===== src/rtl/uart_fifo_tx_drain.sv =====
// uart_fifo_tx_drain
//   Read-side client of the multi-pop TX FIFO. Pops up to NO words at a time into
//   a local buffer and serialises each word as an 8N1-style UART frame on tx.
//   Frames run back-to-back while words keep arriving: the buffer is refilled
//   during the frame of its last word, so the next start bit follows the stop
//   bit directly.
//
// Parameters
//   W            data bits per frame / FIFO word width
//   NO           max words per pop (matches the FIFO)
//   CLKS_PER_BIT clk cycles per bit, >= 2
//   STOP_BITS    1 or 2
//
// Ports
//   clk       in   system clock, rising edge
//   rst_n     in   async reset, active low
//   tx_en     in   1: may pop and start frames; 0: finish current frame, then hold
//   can_pop   in   words available in the FIFO, 0..NO
//   pop_data  in   FIFO head words, pop_data[0] is the oldest
//   pop       out  words popped this cycle (combinational)
//   tx        out  serial line, idle high, registered
//   busy      out  frame in progress or buffered words pending
//
// Build option
//   UART_TX_PARITY_EN  adds an even-parity bit between DATA and STOP.
//
// state  | meaning
// IDLE   | line high, waiting for a buffered word and tx_en
// START  | start bit (low), one bit time
// DATA   | W data bits, LSB first
// PARITY | even parity bit (UART_TX_PARITY_EN builds only)
// STOP   | STOP_BITS stop bits (high); next word may load on the last cycle

module uart_fifo_tx_drain #(
  parameter int W            = 8,
  parameter int NO           = 2,
  parameter int CLKS_PER_BIT = 868,
  parameter int STOP_BITS    = 1
) (
  input  logic                       clk,
  input  logic                       rst_n,
  input  logic                       tx_en,
  input  logic [$clog2(NO+1)-1:0]    can_pop,
  input  logic [NO-1:0][W-1:0]       pop_data,
  output logic [$clog2(NO+1)-1:0]    pop,
  output logic                       tx,
  output logic                       busy
);

  localparam int CW  = $clog2(NO + 1);
  localparam int HW  = (NO > 1) ? $clog2(NO) : 1;
  localparam int BDW = $clog2(CLKS_PER_BIT);
  localparam int BTW = $clog2(W + 1);

  localparam logic [BDW-1:0] BAUD_TOP = BDW'(CLKS_PER_BIT - 1);
  localparam logic [BTW-1:0] DATA_TOP = BTW'(W - 1);
  localparam logic [BTW-1:0] STOP_TOP = BTW'(STOP_BITS - 1);
  localparam logic [CW-1:0]  NO_C     = CW'(NO);

  localparam logic [2:0] ST_IDLE   = 3'd0;
  localparam logic [2:0] ST_START  = 3'd1;
  localparam logic [2:0] ST_DATA   = 3'd2;
  localparam logic [2:0] ST_STOP   = 3'd4;
`ifdef UART_TX_PARITY_EN
  localparam logic [2:0] ST_PARITY = 3'd3;
`endif

  logic [2:0]     state;
  logic [W-1:0]   word_buf [NO];
  logic [CW-1:0]  buf_cnt;
  logic [HW-1:0]  head;
  logic [W-1:0]   shreg;
  logic [BDW-1:0] baud_cnt;
  logic [BTW-1:0] bit_cnt;
`ifdef UART_TX_PARITY_EN
  logic           par;
`endif

  logic baud_done, bit_done, load_ok, load_now;

  // Both timers count down; a bit (or the last bit of a field) ends at zero.
  assign baud_done = (baud_cnt == '0);
  assign bit_done  = (bit_cnt == '0);
  assign load_ok   = tx_en && (buf_cnt != '0);
  // A new word is only taken from idle or on the very last cycle of the frame.
  assign load_now  = load_ok &&
                     ((state == ST_IDLE) || (state == ST_STOP && baud_done && bit_done));

  // Refill only from an empty buffer; held at zero while reset is asserted so
  // the FIFO never loses a word into a buffer that is being cleared.
  always_comb begin
    pop = '0;
    if (rst_n && tx_en && (buf_cnt == '0))
      pop = (can_pop > NO_C) ? NO_C : can_pop;
  end

  assign busy = (state != ST_IDLE) || (buf_cnt != '0);

  always_ff @(posedge clk or negedge rst_n) begin
    if (!rst_n) begin
      state    <= ST_IDLE;
      tx       <= 1'b1;
      buf_cnt  <= '0;
      head     <= '0;
      shreg    <= '0;
      baud_cnt <= '0;
      bit_cnt  <= '0;
`ifdef UART_TX_PARITY_EN
      par      <= 1'b0;
`endif
      for (int i = 0; i < NO; i++) word_buf[i] <= '0;
    end else begin
      // pop and load are mutually exclusive: pop needs an empty buffer, load a non-empty one
      if (pop != '0) begin
        for (int i = 0; i < NO; i++)
          if (i < int'(pop)) word_buf[i] <= pop_data[i];
        buf_cnt <= pop;
        head    <= '0;
      end else if (load_now) begin
        shreg   <= word_buf[head];
        head    <= head + 1'b1;
        buf_cnt <= buf_cnt - 1'b1;
`ifdef UART_TX_PARITY_EN
        par     <= ^word_buf[head];
`endif
      end

      case (state)
        ST_IDLE: begin
          if (load_now) begin
            state    <= ST_START;
            baud_cnt <= BAUD_TOP;
            tx       <= 1'b0;
          end
        end
        ST_START: begin
          if (baud_done) begin
            state    <= ST_DATA;
            baud_cnt <= BAUD_TOP;
            bit_cnt  <= DATA_TOP;
            tx       <= shreg[0];
          end else begin
            baud_cnt <= baud_cnt - 1'b1;
          end
        end
        ST_DATA: begin
          if (baud_done) begin
            baud_cnt <= BAUD_TOP;
            if (bit_done) begin
`ifdef UART_TX_PARITY_EN
              state <= ST_PARITY;
              tx    <= par;
`else
              state   <= ST_STOP;
              bit_cnt <= STOP_TOP;
              tx      <= 1'b1;
`endif
            end else begin
              // shreg[1] is the next bit out once the current one shifts away
              shreg   <= {1'b0, shreg[W-1:1]};
              tx      <= shreg[1];
              bit_cnt <= bit_cnt - 1'b1;
            end
          end else begin
            baud_cnt <= baud_cnt - 1'b1;
          end
        end
`ifdef UART_TX_PARITY_EN
        ST_PARITY: begin
          if (baud_done) begin
            state    <= ST_STOP;
            baud_cnt <= BAUD_TOP;
            bit_cnt  <= STOP_TOP;
            tx       <= 1'b1;
          end else begin
            baud_cnt <= baud_cnt - 1'b1;
          end
        end
`endif
        ST_STOP: begin
          if (baud_done) begin
            if (bit_done) begin
              if (load_ok) begin
                state    <= ST_START;
                baud_cnt <= BAUD_TOP;
                tx       <= 1'b0;
              end else begin
                state    <= ST_IDLE;
                baud_cnt <= '0;
                tx       <= 1'b1;
              end
            end else begin
              bit_cnt  <= bit_cnt - 1'b1;
              baud_cnt <= BAUD_TOP;
            end
          end else begin
            baud_cnt <= baud_cnt - 1'b1;
          end
        end
        default: begin
          state    <= ST_IDLE;
          baud_cnt <= '0;
          tx       <= 1'b1;
        end
      endcase
    end
  end

endmodule

===== config.mk =====
export PLATFORM = asap7
export DESIGN_NAME = uart_fifo_tx_drain
export DESIGN_NICKNAME = d
export VERILOG_FILES = /design/src/rtl/uart_fifo_tx_drain.sv
export SDC_FILE = /design/constraint.sdc
export NUM_CORES = 1
export LEC_CHECK = 0
export BUFFER_PORTS_ARGS = -buffer_cell BUFx3_ASAP7_75t_R
export CAP_MARGIN = 20
export CORE_AREA = 1.2 1.2 8.6 10.6
export CORNER = TC
export CTS_CLUSTER_SIZE = 16
export DETAILED_ROUTE_END_ITERATION = 8
export DIE_AREA = 0 0 9.8 11.8
export PLACE_DENSITY_LB_ADDON = 0.15
export SKIP_CTS_REPAIR_TIMING = 1
export SLEW_MARGIN = 0
export SYNTH_ARGS = -nofsm -noshare
export SYNTH_HDL_FRONTEND = slang
export SYNTH_SLANG_ARGS = --single-unit

===== constraint.sdc =====
# times in ps, capacitances in fF
create_clock -name clk -period 340 [get_ports clk]
set_clock_uncertainty 20 [all_clocks]
set_input_delay 68 -clock clk [delete_from_list [all_inputs] [get_ports clk]]
set_output_delay 68 -clock clk [all_outputs]
set_load 5 [all_outputs]

[After elaboration in Yosys (flattened, before gate mapping)]
Cells that the tools add are included.
Word-level totals
  flip-flop bits (word level): 45
  bits in latches: 0
  RAM bits: 0
  bits in read-only memories: 0
  bits of input ports: 21
  logic and storage cells: 93
  memories: 0
Operators by class
  add/subtract/negate cells: 4
  $mul: 0
  div/mod/pow operators: 0
  order comparisons: 4
  eq/ne operators: 10
  shift operators: 0
  muxes and demuxes: 42
  bitwise logic cells: 1
  reductions and logical operators: 23
Operator list (number)
  $mux W8: 8
  $mux W10: 5
  $pmux W10 S3: 1
  $mux W4: 5
  $mux W3: 6
  $ne A2 B2 Y1 const B: 7
  $pmux W3 S4: 1
  $pmux W4 S3: 1
  $logic_not A10 Y1: 1
  $mux W1: 10
  $reduce_and A5 Y1: 2
  $sub A10 B1 Y10 const B: 1
  $mux W2: 4
  $logic_and A1 B1 Y1: 6
  $reduce_and A6 Y1: 1
  $reduce_bool A2 Y1: 3
  $reduce_bool A3 Y1: 2
  $logic_not A4 Y1: 1
  $lt A1 B2 Y1 const A: 2
  $pmux W1 S4: 1
  $reduce_and A2 Y1: 2
  $sub A4 B1 Y4 const B: 1
  $eq A3 B1 Y1 const B: 1
  $eq A3 B2 Y1 const B: 1
  other kinds (10): 11

[Logic depth before layout (Yosys ltp)]
Gate-level depths: netlist of the first run.
  word-level depth: 10
  depth in mapped cells: 7
  depth with buffers taken out: 5

[Worst setup path after synthesis of the first run]
Ideal clock, no wire load.
  path kind: register to register
  start point: register bit_cnt[2]
  end point: register shreg[0]
  setup time: 20.6 ps
  arrival time: 257.1 ps
  required time: 299.4 ps
  path slack: 42.3 ps
  stages on the path, launching flop included: 8
  path buffers: 2
  period minus slack after synthesis: 297.7 ps
  cells stage by stage: DFFASRHQNx1 > AND4x1 > BUFx6f > AND5x2 > AO21x2 > BUFx6f > OA211x2 > AO221x2
On the way
  longest elaborated chain between the ends: 9
RTL lines
  from (decl): RTL line 74  | logic [BTW-1:0] bit_cnt;
  from (signal assigned): RTL line 162  | bit_cnt <= bit_cnt - 1'b1;
  from (signal assigned): RTL line 193  | bit_cnt <= bit_cnt - 1'b1;
  $logic_not A4 Y1 *: RTL line 83  | assign bit_done = (bit_cnt == '0);
  $logic_and A1 B1 Y1: RTL line 87  | ((state == ST_IDLE) || (state == ST_STOP && baud_done && bit_done));
  $logic_or A1 B1 Y1: RTL line 87
  $logic_and A1 B1 Y1: RTL line 86  | assign load_now = load_ok &&
  $mux W8: RTL line 119  | end else if (load_now) begin
  $mux W8: RTL line 114  | if (pop != '0) begin
  $mux W8: RTL line 149  | if (bit_done) begin
  $mux W8: RTL line 147  | if (baud_done) begin
  $mux W8 *: RTL line 128  | case (state)
  to (signal assigned): RTL line 120  | shreg <= word_buf[head];
  to (signal assigned): RTL line 160  | shreg <= {1'b0, shreg[W-1:1]};
  to (decl): RTL line 72  | logic [W-1:0] shreg;
Every way passes the cells marked *; elsewhere a longest branch is shown, timed or not.
A chain may end at the register's enable or synchronous reset.

[Worst setup path in the final report of the first run]
  start point: register buf_cnt[0]
  end point: output pop[0]
On the way
  longest elaborated chain between the ends: 3
RTL lines
  from (decl): RTL line 70  | logic [CW-1:0] buf_cnt;
  from (signal assigned): RTL line 117  | buf_cnt <= pop;
  from (signal assigned): RTL line 122  | buf_cnt <= buf_cnt - 1'b1;
  $logic_not A2 Y1: RTL line 93  | if (rst_n && tx_en && (buf_cnt == '0))
  $logic_and A1 B1 Y1: RTL line 93
  $mux W2: RTL line 93
  to (decl): RTL line 45  | output logic [$clog2(NO+1)-1:0] pop,
Every way passes these cells.

==> results of run 1 <==
[how the worst min path moves through the flow]
stage                                 from                  endpoint  slack [ps]  depth (start not counted)
floorplan                            rst_n            tx$_DFFE_PN1P_          21                          0
finish                         pop_data[1]   word_buf[9]$_DFFE_PN0P_           4                          2
detailed placement  bit_cnt[3]$_DFFE_PN0P_    bit_cnt[3]$_DFFE_PN0P_          37                          1
CTS                            pop_data[7]  word_buf[15]$_DFFE_PN0P_           2                          2
global placement    bit_cnt[3]$_DFFE_PN0P_    bit_cnt[3]$_DFFE_PN0P_          37                          1
global route                   pop_data[1]   word_buf[9]$_DFFE_PN0P_         0.9                          2
[flip-flops by register name, indices dropped and copies added (netlist names)]
signal / flops
state: 3
buf_cnt: 2
head: 1
bit_cnt: 4
word_buf: 16
shreg: 8
baud_cnt: 10
tx: 1
[through the flow]
| stage | hold WS (ps) | utilization [%] |
|---|---|---|
| final | 4.39 | 67.9 |
| after global routing | 0.866 | 67.9 |
| after CTS | 1.71 | 66.1 |
| after detailed placement | 37.1 | 65.1 |
| after global placement | 36.8 | 65.1 |
| after floorplan | 21.3 | - |
[per-layer routing]
metal	vias to the layer above	share of wire, %	track usage (%)
M1	1034	-	-
M7	-	0	0
M6	0	0	0
M4	27	6.7	1.96
M5	0	2.7	2.12
M3	137	58	18.2
M2	1517	33	15.5
[power by group through the flow]
stage | registers [mW] | clock network [mW] | logic (mW)
global placement | 0.326 | 0 | 0.514
CTS | 0.321 | 0.0805 | 0.521
floorplan | 0.308 | 0 | 0.474
detailed placement | 0.327 | 0 | 0.519
global route | 0.321 | 0.0848 | 0.572
finish | 0.316 | 0.0802 | 0.547
[synth_stat cells (all sizes together), types with 3 or more instances]
| cell type | n | area, µm² |
|---|---|---|
| AND4 | 5 | 0.510 |
| BUF | 13 | 1.14 |
| AOI21 | 4 | 0.467 |
| OR2 | 7 | 0.612 |
| OR3 | 5 | 0.437 |
| AND5 | 6 | 1.05 |
| DFFASRHQN | 45 | 17.1 |
| OA21 | 6 | 0.612 |
| AO32 | 3 | 0.350 |
| OA211 | 11 | 1.28 |
| AO21 | 32 | 2.81 |
| AO221 | 8 | 1.22 |
| AOI22 | 4 | 0.583 |
| AND3 | 6 | 0.525 |
| NAND3 | 3 | 0.481 |
| NOR2 | 20 | 1.87 |
| INV | 32 | 1.41 |
| NAND2 | 19 | 1.66 |
| OAI21 | 4 | 0.467 |
| AND2 | 17 | 1.49 |
[worst max-delay path: stages, from the launching register on]
cell and delay, ps:
DFFASRHQNx1 88, AND5x1 53, AND2x2 24, BUFx3 22
[logic make-up after synthesis]
group | count (synthesis)
other | 1
and+or+nand+nor | 88
xor gates and xnor gates | 4
DFF | 45
AOI/OAI and AO/OA | 81
buffers and inverters | 45
[final cells by class]
| class | instances | area share, % |
|---|---|---|
| well taps | 68 | 4.33 |
| repair buffers | 44 | 8.44 |
| inverters | 32 | 3.09 |
| clock buffers | 7 | 1.34 |
| multi-input cells | 173 | 41.1 |
| tie cells | 45 | 4.30 |
| flip-flops and latches | 45 | 37.2 |
| clock inverters | 1 | 0.159 |
==> flow_metrics.tcl, run 1 <==
set metrics [dict create \
    outcome "finished clean" \
    vias 2715 \
    nets 367 \
    postLayoutCellArea_um2 45.8 \
    drive_gt1_share_pct 32.6 \
    dp.cells 396 \
    synth_comb_area_leader "compound AO/OA/AOI/OAI gates" \
    leakage_nw 29.8 \
    synthArstFlopShare_pct 100 \
    die_w_um 9.80 \
    cts_tree "built" \
    worstRegToRegCells 5 \
    via_per_inst 6.54 \
    wl_m3_um 414 \
    gp_congestion 0.578 \
    cp.arrival_ps 244 \
    power_frac_comb_pct 58.0 \
    setup.worst_path.end "pop[0]" \
    ys_seq_area_share_pct 44.6 \
    synth_cell_types 35 \
    synthFlopType "DFFASRHQNx1" \
    area_growth_pct 19.7 \
    clk_pin_slew_worst_paths_ps 42 \
    start_util_pct 56.7 \
    routedLengthm2_um 234 \
    reg2reg_slack_ps 13 \
    seqPwrFrac_pct 33.5 \
    internal-power_mw 0.547 \
    dp_hpwl_um 532 \
    fin_ws_ps 7.55 \
    drc_errors 0 \
    relSlewSlack_pct 54.6 \
    sw_frac_of_total_pct 42.0 \
    synth_fa_ha_area_share_pct 0 \
    drv_slew 0 \
    setup_viol 0 \
    cp_max_fo 5 \
    htree_levels 2 \
    grt_pass1_wl_um 1180 \
    wl_m4_um 48 \
    coreArea_um2 67.4 \
    row_count 34 \
    clkLatencyLatePin_ps 57 \
    worstHoldPathType "in2reg" \
    final_cell_mix "45 x DFFASRHQNx1, 45 x TIEHIx1, 35 x BUFx3" \
    grt_pass1_vias 2485 \
    cp-startpoint "buf_cnt[0]$_DFFE_PN0P_" \
    first_iter_violations 79 \
    synth_xor_area_share_pct 1.68 \
    synth_compound_area_share_pct 24.4 \
    power_density_nw_per_um2 20600 \
    reg2reg_from "bit_cnt[2]$_DFFE_PN0P_" \
    cts_sinks 45 \
    drt_pass1_iterations 2 \
    die_h_um 11.8 \
    grt_usage_pct 7.84 \
    worstSetupPathType "reg2out" \
    placed_area_um2 43.9 \
    antenna_cells_inserted 0 \
    grt_max_degree 46 \
    max_cap_viol_count 0 \
    syn_area_um2 38.2 \
    fillCellCount 364 \
    required_ps 252 \
    dieArea_um2 116 \
    cp-start-kind "register" \
    setup.worst_path.end_class "output port" \
    hold_viol_final 0 \
    period_share_pct 97.8 \
    cts-buffers-inserted 5 \
    synth_simple_gate_area_share_pct 22.6 \
    power_mw 0.943 \
    seq_area_um2 17.1 \
    drt_wl_total_um 715 \
    ios 25 \
    switching_power_mw 0.396 \
    r2r-end "shreg[6]$_DFF_PN0_" \
    fin_crit_ps 332 \
    finalSetupTns_ps 0 \
    synth.yosys.warnings 1 \
    cts.path.max_buffers 2 \
    fmaxAchievable_mhz 3010 \
    final_cells 415 \
    root_buffer "BUFx2" \
    multi_input_area_um2 18.8 \
    numPortBuffers 24 \
    overflow 0 \
    dp_slack_ps 20.7 \
    vdd_drop_max_v 0.00399 \
    clkPwrFrac_pct 8.5 \
    worst_slew_pin_slew_ps 145 \
    wire_per_inst_um 1.72 \
    detail-route-antenna-nets 0 \
    avgSynthCellArea_um2 0.145 \
    synth_cells 264 \
    synth_seq_cells 45 \
]
Power figures use the tool's default switching activity.
==> inputs of run 2 (changes only) <==
Settings changed: CORE_AREA 1.2 1.2 8.6 10.6 to 1.2 1.2 9.4 9.6, DIE_AREA 0 0 9.8 11.8 to 0 0 10.6 10.8, RECOVER_POWER set to 50, SETUP_SLACK_MARGIN set to 40.0.
==> run 2 against run 1 <==
Against the previous run:
- sequential power barely moved
- combinational power up 15%
- hold slack got worse by 3.2 ps
- die area is 1.0% lower
- non-clock buffer count is 26 higher
- cell area is 7.0% higher
- routed wire length rose by 3.1%
- largest power group unchanged
==> flow_metrics.tcl, run 2 (synthesized netlist as in run 1, its figures left out) <==
set metrics [dict create \
    seqPwrFrac_pct 30.7 \
    root_buffer "BUFx2" \
    period_share_pct 95.0 \
    clkLatencyLatePin_ps 59 \
    grt_max_degree 40 \
    cts_tree "built" \
    cts_sinks 45 \
    cts.path.max_buffers 2 \
    leakage_nw 35.4 \
    clk_pin_slew_worst_paths_ps 44 \
    whs_path_depth 2 \
    dieArea_um2 114 \
    first_iter_violations 57 \
    numPortBuffers 24 \
    die_h_um 10.8 \
    cts-buffers-inserted 5 \
    wl_m3_um 371 \
    top_register "word_buf" \
    largest_reg_flops 16 \
    vias 2841 \
    holdPathEnd "word_buf[9]$_DFFE_PN0P_" \
    final_cell_mix "55 x BUFx3, 45 x DFFASRHQNx1, 45 x TIEHIx1" \
    grt_pass1_wl_um 1070 \
    start_util_pct 57.9 \
    max_cap_viol_count 0 \
    worstHoldPathType "in2reg" \
    internal-power_mw 0.613 \
    worstRegToRegCells 7 \
    gp_congestion 0.572 \
    wl_m4_um 93 \
    cp_max_fo 6 \
    power_frac_comb_pct 61.0 \
    grt_usage_pct 7.30 \
    grt_pass1_vias 2339 \
    r2r-end "baud_cnt[6]$_DFFE_PN0P_" \
    switching_power_mw 0.421 \
    cp.arrival_ps 235 \
    final_common_cell "BUFx3" \
    coreArea_um2 66.0 \
    reg2reg_from "state[0]$_DFFE_PN0P_" \
    sw_frac_of_total_pct 40.7 \
    outcome "finished clean" \
    fmaxAchievable_mhz 3090 \
    overflow 0 \
    finalSetupTns_ps 0 \
    detail-route-antenna-nets 0 \
    via_per_inst 6.55 \
    rsz0062_at_grt "yes" \
    drv_slew 0 \
    dp_hpwl_um 505 \
    ios 25 \
    required_ps 252 \
    die_w_um 10.6 \
    vdd_drop_max_v 0.00518 \
    multi_input_area_um2 19.6 \
    seq_area_um2 17.1 \
    largestRegisters "word_buf: 16 flops, baud_cnt: 10 flops, shreg: 8 flops" \
    power_density_nw_per_um2 21100 \
    worst_slew_pin_slew_ps 165 \
    area_growth_pct 28.1 \
    row_count 30 \
    fillCellCount 332 \
    post-route-util_pct 74.2 \
    drive_gt1_share_pct 40.6 \
    hold_viol_final 0 \
    drt_pass1_iterations 4 \
    routedLengthm2_um 256 \
    clkPwrFrac_pct 8.3 \
    worstSetupPathType "reg2out" \
    htree_levels 2 \
    setup_viol 0 \
    wire_per_inst_um 1.70 \
    drt_wl_total_um 737 \
    cp-start-kind "register" \
    relSlewSlack_pct 48.6 \
    worstHoldStart "pop_data[1]" \
    reg2reg_slack_ps 32 \
    drc_errors 0 \
    nets 394 \
    setup.worst_path.end_class "output port" \
    antenna_cells_inserted 0 \
    fin_crit_ps 323 \
]
-- run 2: worst max path at each step --
stage | from | end | slack [ps] | cells after the start
2_1_floorplan | bit_cnt[2]$_DFFE_PN0P_ | shreg[0]$_DFF_PN0_ | 42 | 7
3_3_place_gp | state[0]$_DFFE_PN0P_ | shreg[2]$_DFF_PN0_ | 28 | 6
3_5_place_dp | state[0]$_DFFE_PN0P_ | tx$_DFFE_PN1P_ | 27 | 6
4_1_cts | state[0]$_DFFE_PN0P_ | busy | 0.1 | 4
5_1_grt | buf_cnt[0]$_DFFE_PN0P_ | pop[1] | 9 | 3
6_report | buf_cnt[0]$_DFFE_PN0P_ | pop[1] | 17 | 3
-- run 2: layout make-up --
class | instances | share of cell area (%)
Multi-Input combinational cell | 174 | 40.0
Sequential cell | 45 | 34.8
Timing Repair Buffer | 70 | 13.1
Tie cell | 45 | 4.02
Tap cell | 60 | 3.57
Inverter | 32 | 2.89
Clock buffer | 6 | 1.16
Clock inverter | 2 | 0.417
-- run 2: power by group through the flow --
stage | Combinational (mW) | Clock [mW] | Sequential [mW]
CTS | 0.517 | 0.0862 | 0.324
finish | 0.631 | 0.0860 | 0.317
global route | 0.659 | 0.0897 | 0.322
detailed placement | 0.515 | 0 | 0.330
global placement | 0.510 | 0 | 0.329
floorplan | 0.474 | 0 | 0.308
-- run 2: metrics by stage --
stage	std cells	power [mW]	setup WS, ps	area (µm²)	hold WS (ps)
floorplan	308	0.782	42.3	40.2	21.3
global placement	390	0.839	28.1	43.9	35.6
detailed placement	390	0.845	27.0	43.9	37.4
CTS	398	0.927	0.113	44.7	-23.1
global route	434	1.07	9.26	49.0	0.502
finish	434	1.03	16.9	49.0	1.17
-- run 2: critical path, stage by stage, from the launching register on --
cell and delay [ps]:
DFFASRHQNx1 86, AND5x2 51, BUFx6f 22, BUFx6f 19
-- run 2: layer usage --
| metal | up-vias | track usage (%) | part of all wire (%) |
|---|---|---|---|
| M7 | - | 0 | 0 |
| M4 | 18 | 2.20 | 13 |
| M5 | 0 | 1.80 | 2.2 |
| M6 | 0 | 0 | 0 |
| M1 | 1089 | - | - |
| M3 | 196 | 14.7 | 50 |
| M2 | 1538 | 16.9 | 35 |
==> inputs of run 3 (changes only) <==
Settings changed: CELL_PAD_IN_SITES_DETAIL_PLACEMENT set to 0, CELL_PAD_IN_SITES_GLOBAL_PLACEMENT set to 1, CORE_AREA 1.2 1.2 9.4 9.6 to 1.2 1.2 11.9 8.9, DIE_AREA 0 0 10.6 10.8 to 0 0 13.1 10.1.
==> run 3 against run 2 <==
Against the previous run:
- routed wire length down 1.2%
- clock power grew 5.5%
- cell area down 2.1%
- register-to-register slack got worse by 2 ps
- clock-buffer cell count up 1
- critical path type unchanged
- sequential share of layout area increased by 0.73 points
==> flow_metrics.tcl, run 3 (synthesized netlist as in run 1, its figures left out) <==
set metrics [dict create \
    r2r-end "shreg[0]$_DFF_PN0_" \
    cp_max_fo 4 \
    reg2reg_slack_ps 31 \
    via_per_inst 6.59 \
    drt_wl_total_um 728 \
    nets 388 \
    worst_slew_pin_slew_ps 171 \
    outcome "finished clean" \
    dieArea_um2 132 \
    start_util_pct 49.3 \
    period_share_pct 94.9 \
    cpMaxStageDelayCell "DFFASRHQNx1" \
    max_stage_delay_ps 78 \
    cp.arrival_ps 235 \
    die_h_um 10.1 \
    reg2reg_from "state[1]$_DFFE_PN0P_" \
    grt_usage_pct 6.69 \
    worstHoldPathType "in2reg" \
    largestRegisters "word_buf: 16 flops, baud_cnt: 10 flops, shreg: 8 flops" \
    multi_input_area_um2 19.6 \
    largest_reg_flops 16 \
    clkLatencyLatePin_ps 57 \
    cp-start-kind "register" \
    cts_tree "built" \
    drt_pass1_iterations 4 \
    cp_num_buf_inv 3 \
    worstSetupPathType "reg2out" \
    antenna_cells_inserted 0 \
    max_cap_viol_count 0 \
    cts.path.max_buffers 2 \
    root_buffer "BUFx4" \
    setup.worst_path.end_class "output port" \
    fin_crit_ps 323 \
    routedLengthm2_um 329 \
    wire_per_inst_um 1.73 \
    required_ps 252 \
    leakage_nw 33.8 \
    grt_max_degree 37 \
    drc_errors 0 \
    relSlewSlack_pct 46.5 \
    vias 2780 \
    gp_congestion 0.554 \
    vdd_drop_max_v 0.00710 \
    whs_ps 6.94 \
    detail-route-antenna-nets 0 \
    grt_pass1_wl_um 1140 \
    seq_area_um2 17.1 \
    crit_top_cell "BUFx3" \
    hold_viol_final 0 \
    row_count 27 \
    fmaxAchievable_mhz 3100 \
    overflow 0 \
    path_delay_family "flip-flops" \
    final_common_cell "BUFx3" \
    drive_gt1_share_pct 38.3 \
    wl_m3_um 308 \
    worstHoldStart "pop_data[6]" \
    top_register "word_buf" \
    power_density_nw_per_um2 21400 \
    fillCellCount 427 \
    setup_viol 0 \
    path_cells "BUFx3 > NAND3x2 > NOR2x1 > INVx1 > BUFx3" \
    worstRegToRegCells 6 \
    numPortBuffers 24 \
    cts_sinks 45 \
    coreArea_um2 77.6 \
    final_cell_mix "55 x BUFx3, 45 x DFFASRHQNx1, 45 x TIEHIx1" \
    wl_m4_um 74 \
    clk_pin_slew_worst_paths_ps 26 \
    htree_levels 2 \
    drv_slew 0 \
    whs_path_depth 2 \
    first_iter_violations 58 \
    die_w_um 13.1 \
    placed_area_um2 43.8 \
    grt_pass1_vias 2393 \
    dp_hpwl_um 530 \
    holdPathEnd "word_buf[14]$_DFFE_PN0P_" \
    area_growth_pct 25.5 \
    rsz0062_at_grt "yes" \
    ios 25 \
    cts-buffers-inserted 5 \
    postLayoutCellArea_um2 48.0 \
]
[run 3: worst reg2reg max path, stage by stage, from the launching register on]
cell and delay, ps:
DFFASRHQNx1 84, BUFx3 38, AND3x4 32, AND3x1 21, AO21x2 35, OA211x2 39, AO221x2 36
[run 3: area by class of cell]
cell class	instances	area share, %
Clock buffer	7	1.58
Clock inverter	1	0.152
Inverter	32	2.95
Multi-Input combinational cell	175	40.8
Sequential cell	45	35.5
Tap cell	54	3.28
Tie cell	45	4.10
Timing Repair Buffer	63	11.6
[run 3: how the worst max path moves through the flow]
stage | start | endpoint | slack (ps) | depth (start not counted)
after floorplan | bit_cnt[2]$_DFFE_PN0P_ | shreg[0]$_DFF_PN0_ | 42 | 7
after global placement | bit_cnt[1]$_DFFE_PN0P_ | shreg[0]$_DFF_PN0_ | 27 | 5
after detailed placement | bit_cnt[1]$_DFFE_PN0P_ | shreg[3]$_DFF_PN0_ | 22 | 5
after CTS | state[0]$_DFFE_PN0P_ | busy | -10 | 5
after global routing | state[0]$_DFFE_PN0P_ | busy | 7 | 5
final | state[0]$_DFFE_PN0P_ | busy | 17 | 5
[run 3: routing by layer]
layer,track usage (%),share of wire (%),vias to the layer above
M7,0,0,-
M6,0,0,0
M5,1.18,2.2,0
M4,2.33,10,14
M3,11.1,42,161
M2,18.4,45,1528
M1,-,-,1077
[run 3: power breakdown]
part | internal, mW | leakage, nW | switching [mW] | total (mW)
Combinational | 0.318 | 25.2 | 0.300 | 0.618
Sequential | 0.254 | 7.56 | 0.0643 | 0.318
Clock | 0.0406 | 0.981 | 0.0500 | 0.0907
[run 3: through the flow]
stage               instances  setup TNS [ps]  setup WS, ps  util (%)  power, mW
finish                    422               0          17.3      61.9       1.03
global route              422               0          7.20      61.9       1.07
CTS                       393           -10.2         -10.2      57.5      0.938
detailed placement        385               0          21.6      56.4      0.849
global placement          385               0          27.4      56.4      0.847
floorplan                 308               0          42.3         -      0.782
